### src/rtl/tri_fetcher_if.sv
// rtl/tri_fetcher_if.sv - triangle stream and Avalon-MM read master bundle
interface tri_fetcher_if #(
   parameter int WORDS_PER_TRI = 9
) ();
   logic                        avm_m0_read;
   logic [31:0]                 avm_m0_address;
   logic [1:0]                  avm_m0_byteenable;
   logic [15:0]                 avm_m0_readdata;
   logic                        avm_m0_readdatavalid;
   logic                        avm_m0_waitrequest;
   logic [32*WORDS_PER_TRI-1:0] o_tri;
   logic [31:0]                 o_tri_index;
   logic                        o_valid;
   logic                        i_ready;

   modport master (
      output avm_m0_read, avm_m0_address, avm_m0_byteenable,
      input  avm_m0_readdata, avm_m0_readdatavalid, avm_m0_waitrequest,
      output o_tri, o_tri_index, o_valid,
      input  i_ready
   );

   modport slave (
      input  avm_m0_read, avm_m0_address, avm_m0_byteenable,
      output avm_m0_readdata, avm_m0_readdatavalid, avm_m0_waitrequest,
      input  o_tri, o_tri_index, o_valid,
      output i_ready
   );
endinterface

### src/rtl/tri_fetcher.sv
// rtl/tri_fetcher.sv - streams triangle records from SDRAM via pipelined halfword reads
module tri_fetcher #(
   parameter int WORDS_PER_TRI = 9
) (
   input  logic          clk,
   input  logic          reset,
   input  logic          i_start,
   input  logic [31:0]   i_baseaddr,
   input  logic [31:0]   i_tri_cnt,
   output logic          o_busy,
   output logic          o_done,
   tri_fetcher_if.master bus
);
   localparam int          HW_PER_TRI = 2 * WORDS_PER_TRI;
   localparam logic [4:0]  LAST_HW    = 5'(HW_PER_TRI - 1);
   localparam logic [31:0] TRI_BYTES  = 32'(4 * WORDS_PER_TRI);

   localparam logic [2:0] IDLE    = 3'd0;
   localparam logic [2:0] ISSUE   = 3'd1;
   localparam logic [2:0] DRAIN   = 3'd2;
   localparam logic [2:0] PRESENT = 3'd3;
   localparam logic [2:0] DONE    = 3'd4;

   logic [2:0]  state;
   logic [31:0] tri_addr;
   logic [31:0] cnt;
   logic [31:0] index;
   logic [4:0]  issued;
   logic [4:0]  recv;
   logic [15:0] hw_buf [HW_PER_TRI];

   logic in_issue;
   logic accept;
   logic capture;

   assign in_issue = (state == ISSUE);
   assign accept   = in_issue && !bus.avm_m0_waitrequest;
   // Responses outside ISSUE/DRAIN are stale (e.g. left over from a reset) and dropped.
   assign capture  = ((state == ISSUE) || (state == DRAIN)) && bus.avm_m0_readdatavalid
                     && (recv <= LAST_HW);

   always_ff @(posedge clk) begin
      if (reset) begin
         state    <= IDLE;
         tri_addr <= '0;
         cnt      <= '0;
         index    <= '0;
         issued   <= '0;
         recv     <= '0;
         for (int k = 0; k < HW_PER_TRI; k++) begin
            hw_buf[k] <= '0;
         end
      end else begin
         if (capture) begin
            hw_buf[recv] <= bus.avm_m0_readdata;
            recv         <= recv + 5'd1;
         end
         case (state)
            IDLE: begin
               if (i_start) begin
                  tri_addr <= i_baseaddr;
                  cnt      <= i_tri_cnt;
                  index    <= '0;
                  issued   <= '0;
                  recv     <= '0;
                  state    <= (i_tri_cnt == 32'd0) ? DONE : ISSUE;
               end
            end
            ISSUE: begin
               if (accept) begin
                  issued <= issued + 5'd1;
                  if (issued == LAST_HW) state <= DRAIN;
               end
            end
            DRAIN: begin
               if (capture && (recv == LAST_HW)) state <= PRESENT;
            end
            PRESENT: begin
               if (bus.i_ready) begin
                  if (index == cnt - 32'd1) begin
                     state <= DONE;
                  end else begin
                     index    <= index + 32'd1;
                     tri_addr <= tri_addr + TRI_BYTES;
                     issued   <= '0;
                     recv     <= '0;
                     state    <= ISSUE;
                  end
               end
            end
            DONE:    state <= IDLE;
            default: state <= IDLE;
         endcase
      end
   end

   // Address is derived from registered state only, so it holds steady under waitrequest.
   assign bus.avm_m0_read       = in_issue;
   assign bus.avm_m0_address    = in_issue ? (tri_addr + {26'd0, issued, 1'b0}) : 32'd0;
   assign bus.avm_m0_byteenable = in_issue ? 2'b11 : 2'b00;

   for (genvar g = 0; g < HW_PER_TRI; g++) begin : g_tri
      assign bus.o_tri[16*g +: 16] = hw_buf[g];
   end

   assign bus.o_tri_index = index;
   assign bus.o_valid     = (state == PRESENT);
   assign o_busy          = (state != IDLE);
   assign o_done          = (state == DONE);
endmodule

### src/flat_wrapper.sv
// flat-port wrapper written by rule: the top's interface ports become plain ports
module tri_fetcher_flat 
#(
   parameter int WORDS_PER_TRI = 9
)
  (clk, reset, i_start, i_baseaddr, i_tri_cnt, o_busy, o_done, bus_avm_m0_read, bus_avm_m0_address, bus_avm_m0_byteenable, bus_avm_m0_readdata, bus_avm_m0_readdatavalid, bus_avm_m0_waitrequest, bus_o_tri, bus_o_tri_index, bus_o_valid, bus_i_ready);
  tri_fetcher_if #(.WORDS_PER_TRI(WORDS_PER_TRI)) bus_i ();
  input  logic clk;
  input  logic reset;
  input  logic i_start;
  input  logic [31:0] i_baseaddr;
  input  logic [31:0] i_tri_cnt;
  output logic o_busy;
  output logic o_done;
  output wire logic [$bits(bus_i.avm_m0_read)-1:0] bus_avm_m0_read;
  output wire logic [$bits(bus_i.avm_m0_address)-1:0] bus_avm_m0_address;
  output wire logic [$bits(bus_i.avm_m0_byteenable)-1:0] bus_avm_m0_byteenable;
  input wire logic [$bits(bus_i.avm_m0_readdata)-1:0] bus_avm_m0_readdata;
  input wire logic [$bits(bus_i.avm_m0_readdatavalid)-1:0] bus_avm_m0_readdatavalid;
  input wire logic [$bits(bus_i.avm_m0_waitrequest)-1:0] bus_avm_m0_waitrequest;
  output wire logic [$bits(bus_i.o_tri)-1:0] bus_o_tri;
  output wire logic [$bits(bus_i.o_tri_index)-1:0] bus_o_tri_index;
  output wire logic [$bits(bus_i.o_valid)-1:0] bus_o_valid;
  input wire logic [$bits(bus_i.i_ready)-1:0] bus_i_ready;
  assign bus_avm_m0_read = bus_i.avm_m0_read;
  assign bus_avm_m0_address = bus_i.avm_m0_address;
  assign bus_avm_m0_byteenable = bus_i.avm_m0_byteenable;
  assign bus_i.avm_m0_readdata = bus_avm_m0_readdata;
  assign bus_i.avm_m0_readdatavalid = bus_avm_m0_readdatavalid;
  assign bus_i.avm_m0_waitrequest = bus_avm_m0_waitrequest;
  assign bus_o_tri = bus_i.o_tri;
  assign bus_o_tri_index = bus_i.o_tri_index;
  assign bus_o_valid = bus_i.o_valid;
  assign bus_i.i_ready = bus_i_ready;
  tri_fetcher #(.WORDS_PER_TRI(WORDS_PER_TRI)) u_core (.clk(clk), .reset(reset), .i_start(i_start), .i_baseaddr(i_baseaddr), .i_tri_cnt(i_tri_cnt), .o_busy(o_busy), .o_done(o_done), .bus(bus_i));
endmodule
### config.mk
export PLATFORM = asap7
export DESIGN_NAME = tri_fetcher_flat
export DESIGN_NICKNAME = d
export VERILOG_FILES = /design/src/rtl/tri_fetcher_if.sv /design/src/rtl/tri_fetcher.sv /design/src/flat_wrapper.sv
export SDC_FILE = /design/constraint.sdc
export NUM_CORES = 1
export LEC_CHECK = 0
export CAP_MARGIN = 30
export CORE_MARGIN = 1
export CORE_UTILIZATION = 60
export CORNER = TC
export DETAILED_ROUTE_END_ITERATION = 12
export DONT_BUFFER_PORTS = 1
export PLACE_DENSITY_LB_ADDON = 0.25
export SYNTH_ARGS = -nofsm -noshare
export SYNTH_HDL_FRONTEND = slang
export SYNTH_SLANG_ARGS = --single-unit
### constraint.sdc
# times in ps, capacitances in fF
create_clock -name clk -period 885 [get_ports clk]
set_clock_uncertainty 20 [all_clocks]
set_input_delay 44.25 -clock clk [delete_from_list [all_inputs] [get_ports clk]]
set_output_delay 44.25 -clock clk [all_outputs]
set_load 10 [all_outputs]
* Yosys cells after proc, flatten, opt, wreduce, memory -nomap -nowiden *
Memory sizes are Yosys's and may differ from the RTL's.
Cells that the tools add are included.

word-level totals
  bits of input ports = 86
  register bits after elaboration = 109
  word-level logic and storage cells = 79
  ROM bits = 0
  memory bits (writable) = 288
  latch bits = 0
  memories = 1

memory list
  name           depth  width  rd ports  clocked after Yosys merged registers in  write ports  RTL line           text
  u_core.hw_buf  18     16     18        0                                        18           tri_fetcher.sv:30  logic [15:0] hw_buf [HW_PER_TRI];

operators by class
  magnitude comparators = 1
  divide/modulo/power cells = 0
  $add $sub $neg = 6
  multiply operators = 0
  muxes and demuxes = 36
  equal/unequal tests = 13
  shift-type cells = 0
  bitwise logic cells = 0
  reductions and logical operators = 16

operators by type and width
  cell                     count
  $mux W32                 7
  $pmux W32 S2             2
  $mux W5                  9
  $add A32 B1 Y32 const B  1
  $add A32 B6 Y32          1
  $add A32 B6 Y32 const B  1
  $eq A32 B32 Y1           1
  $logic_not A32 Y1        1
  $sub A32 B1 Y32 const B  1
  $mux W3                  7
  $mux W16                 1
  $reduce_or A16 Y1        1
  $pmux W5 S3              1
  $pmux W3 S4              1
  $add A5 B1 Y5 const B    2
  $eq A5 B5 Y1 const B     2
  $ne A2 B2 Y1 const B     5
  $pmux W5 S2              1
  $reduce_and A5 Y1        2
  $eq A3 B2 Y1 const B     2
  $mux W1                  6
  $reduce_bool A3 Y1       2
  $le A5 B5 Y1 const B     1
  $logic_and A1 B1 Y1      4
  10 further kinds         10

* Logic depth before layout (Yosys ltp) *
Gate-level depths: netlist (run 1).

  depth after elaboration = 9
  depth in mapped cells = 17

* Least setup slack after synthesis (run 1) *
Ideal clock, no wire load.

  path type = register -> output
  start point = register u_core.tri_addr[2]
  end point = output bus_avm_m0_address[26]
  required time = 820.8 ps
  data arrival time = 562.5 ps
  cell stages (with the launch flop) = 17
  slack = 258.3 ps
  path buffers = 0
  cells stage by stage = DFFHQNx1 INVx1 FAx1 INVx1 FAx1 FAx1 INVx1 FAx1 INVx1 OR4x1 OR3x1 OR2x2 OR5x1 OR3x1 OR2x2 XOR2x2 AND2x2

on the way
  word-level cells in the longest chain between the ends = 2

RTL lines
  what                    RTL line            text
  start, declared         tri_fetcher.sv:25   logic [31:0] tri_addr;
  start signal, assigned  tri_fetcher.sv:61   tri_addr <= i_baseaddr;
  start signal, assigned  tri_fetcher.sv:84   tri_addr <= tri_addr + TRI_BYTES;
  $add A32 B6 Y32         tri_fetcher.sv:99   assign bus.avm_m0_address = in_issue ? (tri_addr + {26'd0, issued, 1'b0}) : 32'd0;
  $mux W32                tri_fetcher.sv:99
  end, declared           flat_wrapper.sv:16  output wire logic [$bits(bus_i.avm_m0_address)-1:0] bus_avm_m0_address;

No other way between the ends.

* Worst setup path in the final report (run 1) *
  start point = register u_core.issued[0]
  end point = output bus_avm_m0_address[26]

on the way
  word-level cells in the longest chain between the ends = 2

RTL lines
  what                    RTL line           text
  start, declared         tri_fetcher.sv:28  logic [4:0] issued;
  start signal, assigned  tri_fetcher.sv:71  issued <= issued + 5'd1;
  $add A32 B6 Y32         tri_fetcher.sv:99
  $mux W32                tri_fetcher.sv:99

No other way between the ends.

==> results of run 1 <==
-- logic make-up (layout without fill, tap and decap cells) --
family                     count (synthesis)  in the layout
adders and majority gates                  4              4
buffers and inverters                    618            805
DFF                                      397            397
AOI/OAI and AO/OA                        538            538
xor gates and xnor gates                  55             55
and+or+nand+nor                          789            789
-- per-stage QoR --
step           total power, mW  setup slack [ps]  cell area [um^2]    util
2_1_floorplan            1.099             258.3             290.2       -
4_1_cts                  1.552             82.28             315.0  0.6569
6_report                 1.562             82.12             315.0  0.6569
3_3_place_gp             1.122             191.9             282.9  0.5900
3_5_place_dp             1.127             186.4             282.9  0.5900
5_1_grt                  1.593             55.95             315.0  0.6569
-- cell type report --
cell class / instances / area, um^2 / share of cell area
Tap cell: 162 / 4.724 / 0.01500
Timing Repair Buffer: 324 / 23.97 / 0.07610
Sequential cell: 397 / 115.8 / 0.3675
Multi-Input combinational cell: 1386 / 142.1 / 0.4511
Inverter: 444 / 19.45 / 0.06175
Clock buffer: 32 / 8.311 / 0.02639
Clock inverter: 5 / 0.6707 / 0.002129
-- sequential cells by signal, summed over array words and instances, names as in the netlist --
register                flops
u_core.bus.o_tri_index     32
u_core.cnt                 32
u_core.tri_addr            32
u_core.recv                 5
u_core.hw_buf             288
u_core.state                3
u_core.issued               5
-- routing by layer --
layer | up-vias | track usage | wire length [um]
M7 | - | 0 | 4
M6 | 2 | 0 | 0
M5 | 2 | 0.03974 | 340
M4 | 349 | 0.05669 | 1066
M3 | 1981 | 0.3212 | 3800
M2 | 12010 | 0.3384 | 2605
M1 | 8266 | - | -
-- worst paths after layout --
check                                         endpoint  depth (start not counted)                start  slack (ps)
worst max-delay path            bus_avm_m0_address[26]                         16     u_core.issued[0]          82
worst min-delay path               u_core.tri_addr[11]                          5       i_baseaddr[11]           4
worst min register to register     u_core.hw_buf[2][8]                          2  u_core.hw_buf[2][8]          43
worst max register to register          u_core.recv[0]                         10        u_core.cnt[1]         232
-- placed cells by master (no fill, tap or decap), types with 5 or more instances in the layout --
cell type  synthesis  final
NOR2x1            67     67
AO21x1           142    142
XNOR2x2           30     30
BUFx2            165    314
OR4x1             35     35
AOI21x1           17     17
AO32x1            21     21
OR5x1             17     17
OR2x2             27     27
AND4x1            27     27
OA211x2           57     57
BUFx4f             0      5
AO221x1            5      5
DFFHQNx1         397    397
OR3x1            341    341
BUFx8              0      5
BUFx3              7     10
OA21x2            31     31
AND3x1            81     81
AO22x1             9      9
AND2x2            79     79
XOR2x2            25     25
INVx1            444    442
BUFx16f            0     20
AND5x1             9      9
OAI21x1          230    230
AOI211x1          16     16
NAND2x1           91     91
-- worst register-to-register path: stages, from the launching register on --
cell and delay, ps:
DFFHQNx1 72, AND4x2 74, AND5x2 73, AND3x1 38, XNOR2x2 36, OR4x1 36
OR3x1 42, NOR3x1 96, OA21x2 91, AND3x1 40, BUFx2 18
-- where the power goes --
group          switching [mW]  internal, mW
clock                   0.187         0.198
combinational           0.302         0.220
sequential             0.0615         0.593
==> flow_metrics.py, run 1 <==
metrics = {
    "outcome": {
        "run_status": "finished, violations left",
        "failing_checks": "slew limit",
    },
    "detailed_routing": {
        "drt_first_iter_violations": 627,
        "wl_um": 7817,
        "routed_wire_length_per_instance_um": 2.843,
        "drc": 0,
        "via_per_inst": 8.221,
        "antenna_violating_nets_post_route": 0,
        "detail_route.first_pass.iterations": 5,
        "num_vias": 22610,
    },
    "clock_network": {
        "hold_buffers": 314,
        "cts_setup_buffers": 0,
        "cts.clk_slew.worst_paths_ps": 19,
        "clock_latency_ps": 95,
        "clock_tree.htree_level_count": 1,
        "cts.sinks": 397,
        "cts-buffers-inserted": 22,
        "ctsRootBufferMaster": "BUFx8",
        "cts_tree": "done",
        "cts-root-to-sink-buffers": 3,
    },
    "timing": {
        "drv_slew": 121,
        "worst_slew_margin_rel": -0.6156,
        "setup_viols_final": 0,
        "fin_tns_setup_ps": 0,
        "worst-slew-pin-transition_ps": 517.0,
        "finalCritPeriodShare": 0.9072,
        "whs_ps": 4.417,
        "post-route-min-period_ps": 802.9,
        "timing.fmax_mhz": 1246,
        "grt_setup_unrepaired": "no",
        "final-hold-violation-count": 0,
    },
    "floorplan": {
        "design.portCount": 444,
        "initial_core_utilization": 0.6052,
        "fp.dieW_um": 23.99,
        "floorplan.rows": 81,
        "core_area_um2": 479.5,
        "die_height_um": 23.99,
        "dieArea_um2": 575.6,
    },
    "worst_setup_path": {
        "worst_path_cell_with_the_longest_stage_delay": "DFFHQNx1",
        "cp_top_family": "simple AND/OR/NAND/NOR gates",
        "critPathRequiredTime_ps": 821,
        "critical_path.endpoint_type": "output pin",
        "crit_path_max_fanout": 11,
        "critical_path_max_stage_delay_ps": 85,
        "setup.worst_path.start_class": "register",
        "worstPathCellList": "NOR2x1 -> FAx1 -> INVx1 -> FAx1 -> FAx1 -> INVx1 -> FAx1 -> INVx1 -> OR4x1 -> OR3x1 -> OR2x2 -> OR5x1 -> OR3x1 -> OR2x2 -> XOR2x2 -> AND2x2",
        "crit_arrival_ps": 739,
        "timing_worst_setup_path_type": "register to output pin",
        "cp_num_buf_inv": 3,
        "timing.critical_path.mode_cell": "FAx1",
    },
    "synthesis": {
        "syn-instance-count": 2401,
        "synth_compound_area_frac": 0.2071,
        "syn-num-nets": 2491,
        "postSynthRegisterBits": 397,
        "largest_family_of_logic_cells_by_synthesized_area": "simple AND/OR/NAND/NOR gates",
        "synth_most_common_cell": "INVx1",
        "synth_simple_gate_area_share": 0.2492,
        "async_flop_share": 0,
        "share_of_the_yosys_chip_area_belonging_to_registers": 0.3989,
        "synth-xor-area-share": 0.03040,
        "yosys_warnings": 1,
        "synth.area.top_cells": "DFFHQNx1, OR3x1, OAI21x1",
        "avg_synthesized_cell_area_um2": 0.1209,
        "yosysTopAreaCell": "DFFHQNx1",
        "synth_commonest_cells": "INVx1, DFFHQNx1, OR3x1, OAI21x1, BUFx2",
        "synth_flop_cell": "DFFHQNx1",
        "yosysTopAreaCellShare": 0.3989,
        "yosys.area_share.adder": 0.002814,
        "synth.lib_cells_used.distinct": 40,
        "post_synthesis_cell_area_um2": 290.2,
    },
    "pwr": {
        "ir_drop_mv": 3.519,
        "powerDensity_nw_per_um2": 4960,
        "cellLeakagePower_nw": 288.1,
    },
    "placement": {
        "place_inst": 2399,
        "gpl.final_weighted_congestion": 0.5845,
        "detailedPlacementHpwl_um": 5165,
        "io_buffer_count": 0,
    },
    "run": {
        "maxCapViolations": 0,
    },
    "global_routing": {
        "total_global_route_track_usage": 0.1549,
        "first_global_vias": 20130,
        "grt_start_max_net_pins": 155,
        "grt_pass1_wl_um": 11500,
        "grt_remaining_overflow": 0,
    },
    "layout": {
        "layout-area-overhead-vs-synth_pct": 8.536,
        "post_route_cells_drive_above_1_share": 0.2419,
        "final.fill_count": 2354,
        "nNetsFinal": 2665,
        "antenna-diode-count": 0,
        "stdcell_count": 2750,
    },
    "hold_path": {
        "hold_path_class": "input port to register",
    },
}
Note: power is estimated with default switching activity, not from simulation.
==> inputs of run 2 (changes only) <==
Settings changed: PLACE_DENSITY_LB_ADDON 0.25 to 0.05.
==> flow_metrics.py, run 2 (same netlist as run 1, synthesis figures left out) <==
metrics = {
    "detailed_routing": {
        "drt_first_iter_violations": 656,
        "m4_length_um": 1055,
        "num_vias": 22470,
        "routed_wire_length_per_instance_um": 2.843,
        "detail_route.first_pass.iterations": 5,
        "antenna_violating_nets_post_route": 0,
        "drt-m2-wl_um": 2683,
        "wl_m3_um": 3783,
        "drc": 0,
        "wl_um": 7832,
        "via_per_inst": 8.154,
    },
    "layout": {
        "nNetsFinal": 2667,
        "largest_register": "u_core.hw_buf",
        "mostFrequentLayoutCell": "INVx1",
        "largest_register_ff_count": 288,
        "post_route_cells_drive_above_1_share": 0.2433,
        "mostFrequentLayoutCells": "INVx1, DFFHQNx1, OR3x1, BUFx2, OAI21x1",
        "antenna-diode-count": 0,
        "layout-area-overhead-vs-synth_pct": 9.139,
    },
    "hold_path": {
        "min_path_cells": 5,
        "hold_start": "i_baseaddr[11]",
        "whs_endpoint": "u_core.tri_addr[11]",
        "hold_path_class": "input port to register",
    },
    "worst_setup_path": {
        "rrSetupSlack_ps": 233,
        "cp_num_cells": 16,
        "critical_path.endpoint_type": "output pin",
        "crit_arrival_ps": 734,
        "crit_path_max_fanout": 11,
        "worst_r2r_startpoint": "u_core.cnt[4]",
        "setup.worst_path.start_class": "register",
        "cp_top_family": "simple AND/OR/NAND/NOR gates",
        "timing_worst_setup_path_type": "register to output pin",
        "regToRegEndpoint": "u_core.tri_addr[27]",
        "timing.critical_path.mode_cell": "FAx1",
        "worstPathCellList": "NOR2x1 -> FAx1 -> INVx1 -> FAx1 -> FAx1 -> INVx1 -> FAx1 -> INVx1 -> OR4x1 -> OR3x1 -> OR2x2 -> OR5x1 -> OR3x1 -> OR2x2 -> XOR2x2 -> AND2x2",
        "r2r_cells": 10,
        "cp_num_buf_inv": 3,
        "critical_path_max_stage_delay_ps": 84,
        "critPathRequiredTime_ps": 821,
        "worst_path_cell_with_the_longest_stage_delay": "DFFHQNx1",
    },
    "clock_network": {
        "cts_tree": "done",
        "cts.clk_slew.worst_paths_ps": 18,
        "cts-root-to-sink-buffers": 3,
        "cts.sinks": 397,
        "ctsRootBufferMaster": "BUFx8",
        "clock_latency_ps": 94,
        "cts-buffers-inserted": 22,
        "clock_tree.htree_level_count": 1,
    },
    "floorplan": {
        "core_area_um2": 479.5,
        "design.portCount": 444,
        "dieArea_um2": 575.6,
        "initial_core_utilization": 0.6052,
        "die_height_um": 23.99,
        "floorplan.rows": 81,
        "fp.dieW_um": 23.99,
    },
    "pwr": {
        "ir_drop_mv": 3.737,
        "sum_of_internal_switching_and_leakage_power_mw": 1.589,
        "cellLeakagePower_nw": 291.2,
        "powerDensity_nw_per_um2": 5016,
    },
    "timing": {
        "final-hold-violation-count": 0,
        "drv_slew": 0,
        "finalCritPeriodShare": 0.9017,
        "timing.fmax_mhz": 1253,
        "setup_viols_final": 0,
        "worst_slew_margin_rel": 0.1443,
        "fin_tns_setup_ps": 0,
        "grt_setup_unrepaired": "no",
        "worst-slew-pin-transition_ps": 273.8,
        "post-route-min-period_ps": 798.0,
    },
    "placement": {
        "gpl.final_weighted_congestion": 0.5622,
        "detailedPlacementHpwl_um": 5226,
        "io_buffer_count": 0,
    },
    "global_routing": {
        "first_global_vias": 19700,
        "grt_pass1_wl_um": 11500,
        "total_global_route_track_usage": 0.1556,
        "grt_remaining_overflow": 0,
        "grt_start_max_net_pins": 298,
    },
    "outcome": {
        "run_status": "finished, final reports clean",
    },
    "run": {
        "maxCapViolations": 0,
    },
}
## run 2: timing repair
| action | in CTS | in global routing |
|---|---|---|
| setup buffers | 0 | 0 |
| hold buffers | 308 | 4 |
| endpoints found under the hold margin | 352 | 6 |
## run 2: power breakdown
group	total [mW]	internal (mW)	switching (mW)
registers	0.654	0.593	0.0600
clock network	0.413	0.220	0.193
logic	0.522	0.222	0.300
## run 2: per-layer routing
metal / track usage / vias to the layer above
M7: 0 / -
M6: 0 / 0
M5: 0.03668 / 4
M4: 0.05903 / 328
M3: 0.3199 / 1849
M2: 0.3439 / 12010
M1: - / 8273
## run 2: worst max path at each step
stage                       startpoint  slack [ps]                     end
global route          u_core.issued[0]          55  bus_avm_m0_address[26]
floorplan           u_core.tri_addr[2]         258  bus_avm_m0_address[26]
detailed placement    u_core.issued[0]         187  bus_avm_m0_address[26]
CTS                   u_core.issued[0]          84  bus_avm_m0_address[26]
global placement      u_core.issued[0]         192  bus_avm_m0_address[26]
finish                u_core.issued[0]          87  bus_avm_m0_address[26]
## run 2: worst reg2reg max path: cells and delay by family (launching register included)
kind | cells | stage delay (ps)
simple gates | 7 | 431
flops | 1 | 84
compound gates | 1 | 47
buf+inv | 1 | 19
xor+xnor | 1 | 36
## run 2: metrics by stage
step,utilization,worst slack (ps),cell area (um^2),hold WS (ps),instances
after floorplan,-,258.3,290.2,32.45,2401
after global placement,0.5904,192.0,283.1,32.79,2401
after detailed placement,0.5904,186.7,283.1,33.02,2401
after CTS,0.6581,84.08,315.6,0.2257,2749
after global routing,0.6606,55.18,316.7,0.1858,2755
final,0.6606,86.98,316.7,4.320,2755
## run 2: area by class of cell
cell class              count  area (um^2)
clock buffers              32        8.996
clock inverters             8       0.9331
fillers                  2464        162.8
inverters                 444        19.45
multi-input cells        1386        142.1
flip-flops and latches    397        115.8
well taps                 162        4.724
repair buffers            326        24.77
==> inputs of run 3 (changes only) <==
Settings changed: CORE_UTILIZATION 60 to 55.
==> flow_metrics.py, run 3 (same netlist as run 1, synthesis figures left out) <==
metrics = {
    "detailed_routing": {
        "routed_wire_length_per_instance_um": 2.879,
        "wl_um": 7978,
        "via_per_inst": 8.079,
        "num_vias": 22390,
        "detail_route.first_pass.iterations": 4,
        "antenna_violating_nets_post_route": 0,
        "drt_first_iter_violations": 661,
        "drc": 0,
    },
    "layout": {
        "mostFrequentLayoutCells": "INVx1, DFFHQNx1, OR3x1, BUFx2, OAI21x1",
        "post_route_cells_drive_above_1_share": 0.2463,
        "nNetsFinal": 2677,
        "largest_register": "u_core.hw_buf",
        "mostFrequentLayoutCell": "INVx1",
        "fin_util": 0.6126,
        "stdcell_area_um2": 318.1,
        "layout-area-overhead-vs-synth_pct": 9.626,
        "antenna-diode-count": 0,
        "largest_register_ff_count": 288,
    },
    "global_routing": {
        "grt_remaining_overflow": 0,
        "first_global_vias": 19970,
        "grt_start_max_net_pins": 304,
        "grt_pass1_wl_um": 11560,
        "total_global_route_track_usage": 0.1478,
    },
    "placement": {
        "io_buffer_count": 0,
        "placedInstanceArea_um2": 283.4,
        "gpl.final_weighted_congestion": 0.5941,
        "preCtsSetupSlack_ps": 185.6,
        "detailedPlacementHpwl_um": 5409,
    },
    "clock_network": {
        "clock_latency_ps": 99,
        "cts.sinks": 397,
        "ctsRootBufferMaster": "BUFx8",
        "clock_tree.htree_level_count": 1,
        "cts-root-to-sink-buffers": 3,
        "cts_tree": "done",
        "cts_setup_buffers": 0,
        "cts.clk_slew.worst_paths_ps": 19,
        "cts-buffers-inserted": 23,
    },
    "worst_setup_path": {
        "timing_worst_setup_path_type": "register to output pin",
        "crit_arrival_ps": 744,
        "critical_path.endpoint_type": "output pin",
        "crit_path_max_fanout": 11,
        "critPathRequiredTime_ps": 821,
        "setup.worst_path.start_class": "register",
    },
    "timing": {
        "whs_ps": 3.621,
        "grt_setup_unrepaired": "no",
        "final-hold-violation-count": 0,
        "timing.fmax_mhz": 1238,
        "fin_tns_setup_ps": 0,
        "worst-slew-pin-transition_ps": 285.5,
        "setup_viols_final": 0,
        "drv_slew": 0,
        "worst_slew_margin_rel": 0.1078,
        "post-route-min-period_ps": 807.8,
        "finalCritPeriodShare": 0.9127,
        "final.setup.worst_slack_ps": 77.24,
    },
    "floorplan": {
        "floorplan.rows": 84,
        "dieArea_um2": 623.5,
        "die_height_um": 24.97,
        "core_area_um2": 519.3,
        "fp.dieW_um": 24.97,
        "initial_core_utilization": 0.5588,
        "design.portCount": 444,
    },
    "outcome": {
        "run_status": "finished, final reports clean",
    },
    "pwr": {
        "powerDensity_nw_per_um2": 5055,
        "cellLeakagePower_nw": 293.0,
        "ir_drop_mv": 1.891,
    },
    "run": {
        "maxCapViolations": 0,
    },
    "hold_path": {
        "hold_path_class": "input port to register",
    },
}
[run 3: cell count changes in the layout (fill, tap and decap cells not counted), sizes merged]
| cell | before | now |
|---|---|---|
| INV | 451 | 448 |
| BUF | 358 | 371 |
[run 3: where the power goes]
part | switching [mW] | internal, mW | leakage, nW | total (mW)
Sequential | 0.0602 | 0.594 | 87.3 | 0.654
Clock | 0.196 | 0.233 | 15.8 | 0.429
Combinational | 0.300 | 0.225 | 190 | 0.525
[run 3: per-stage QoR]
stage          power [mW]  cells
2_1_floorplan       1.099   2401
3_3_place_gp        1.127   2408
3_5_place_dp        1.131   2408
4_1_cts             1.603   2768
5_1_grt             1.645   2771
6_report            1.608   2771
[run 3: area by class of cell]
cell class	instances	area [um^2]
clock buffers	36	9.594
clock inverters	5	0.8456
fillers	2699	201.1
inverters	444	19.45
multi-input cells	1386	142.1
flip-flops and latches	397	115.8
well taps	168	4.899
repair buffers	335	25.50
[run 3: timing repair]
| item | 4_1_cts | 5_1_grt |
|---|---|---|
| setup endpoints to repair | 0 | 0 |
| endpoints found under the hold margin | 352 | 2 |
| hold buffers | 319 | 1 |
[run 3: final timing paths]
kind	slack, ps	cells past startpoint	start	end
setup / recovery	77	16	u_core.issued[0]	bus_avm_m0_address[26]
setup reg to reg	233	10	u_core.cnt[1]	u_core.recv[0]
hold / removal	4	5	i_baseaddr[4]	u_core.tri_addr[4]
hold reg to reg	43	2	u_core.hw_buf[1][2]	u_core.hw_buf[1][2]
[run 3: critical path: stages (launching register included)]
cell      delay (ps)
DFFHQNx1          87
NOR2x1            27
FAx1              22
INVx1             18
FAx1              25
FAx1              28
INVx1             19
FAx1              39
INVx1             21
OR4x1             71
OR3x1             54
OR2x2             40
OR5x1             55
OR3x1             37
OR2x2             26
XOR2x2            32
AND2x2            40
[run 3: metal layers]
layer	GRT usage	routed length, um	vias to the layer above	share of wire
M2	0.3294	2774	12070	0.35
M7	0	0	-	0
M3	0.3001	3793	1692	0.48
M4	0.05564	1052	335	0.13
M1	-	-	8293	-
M6	0	0	0	0
M5	0.03544	357	0	0.045
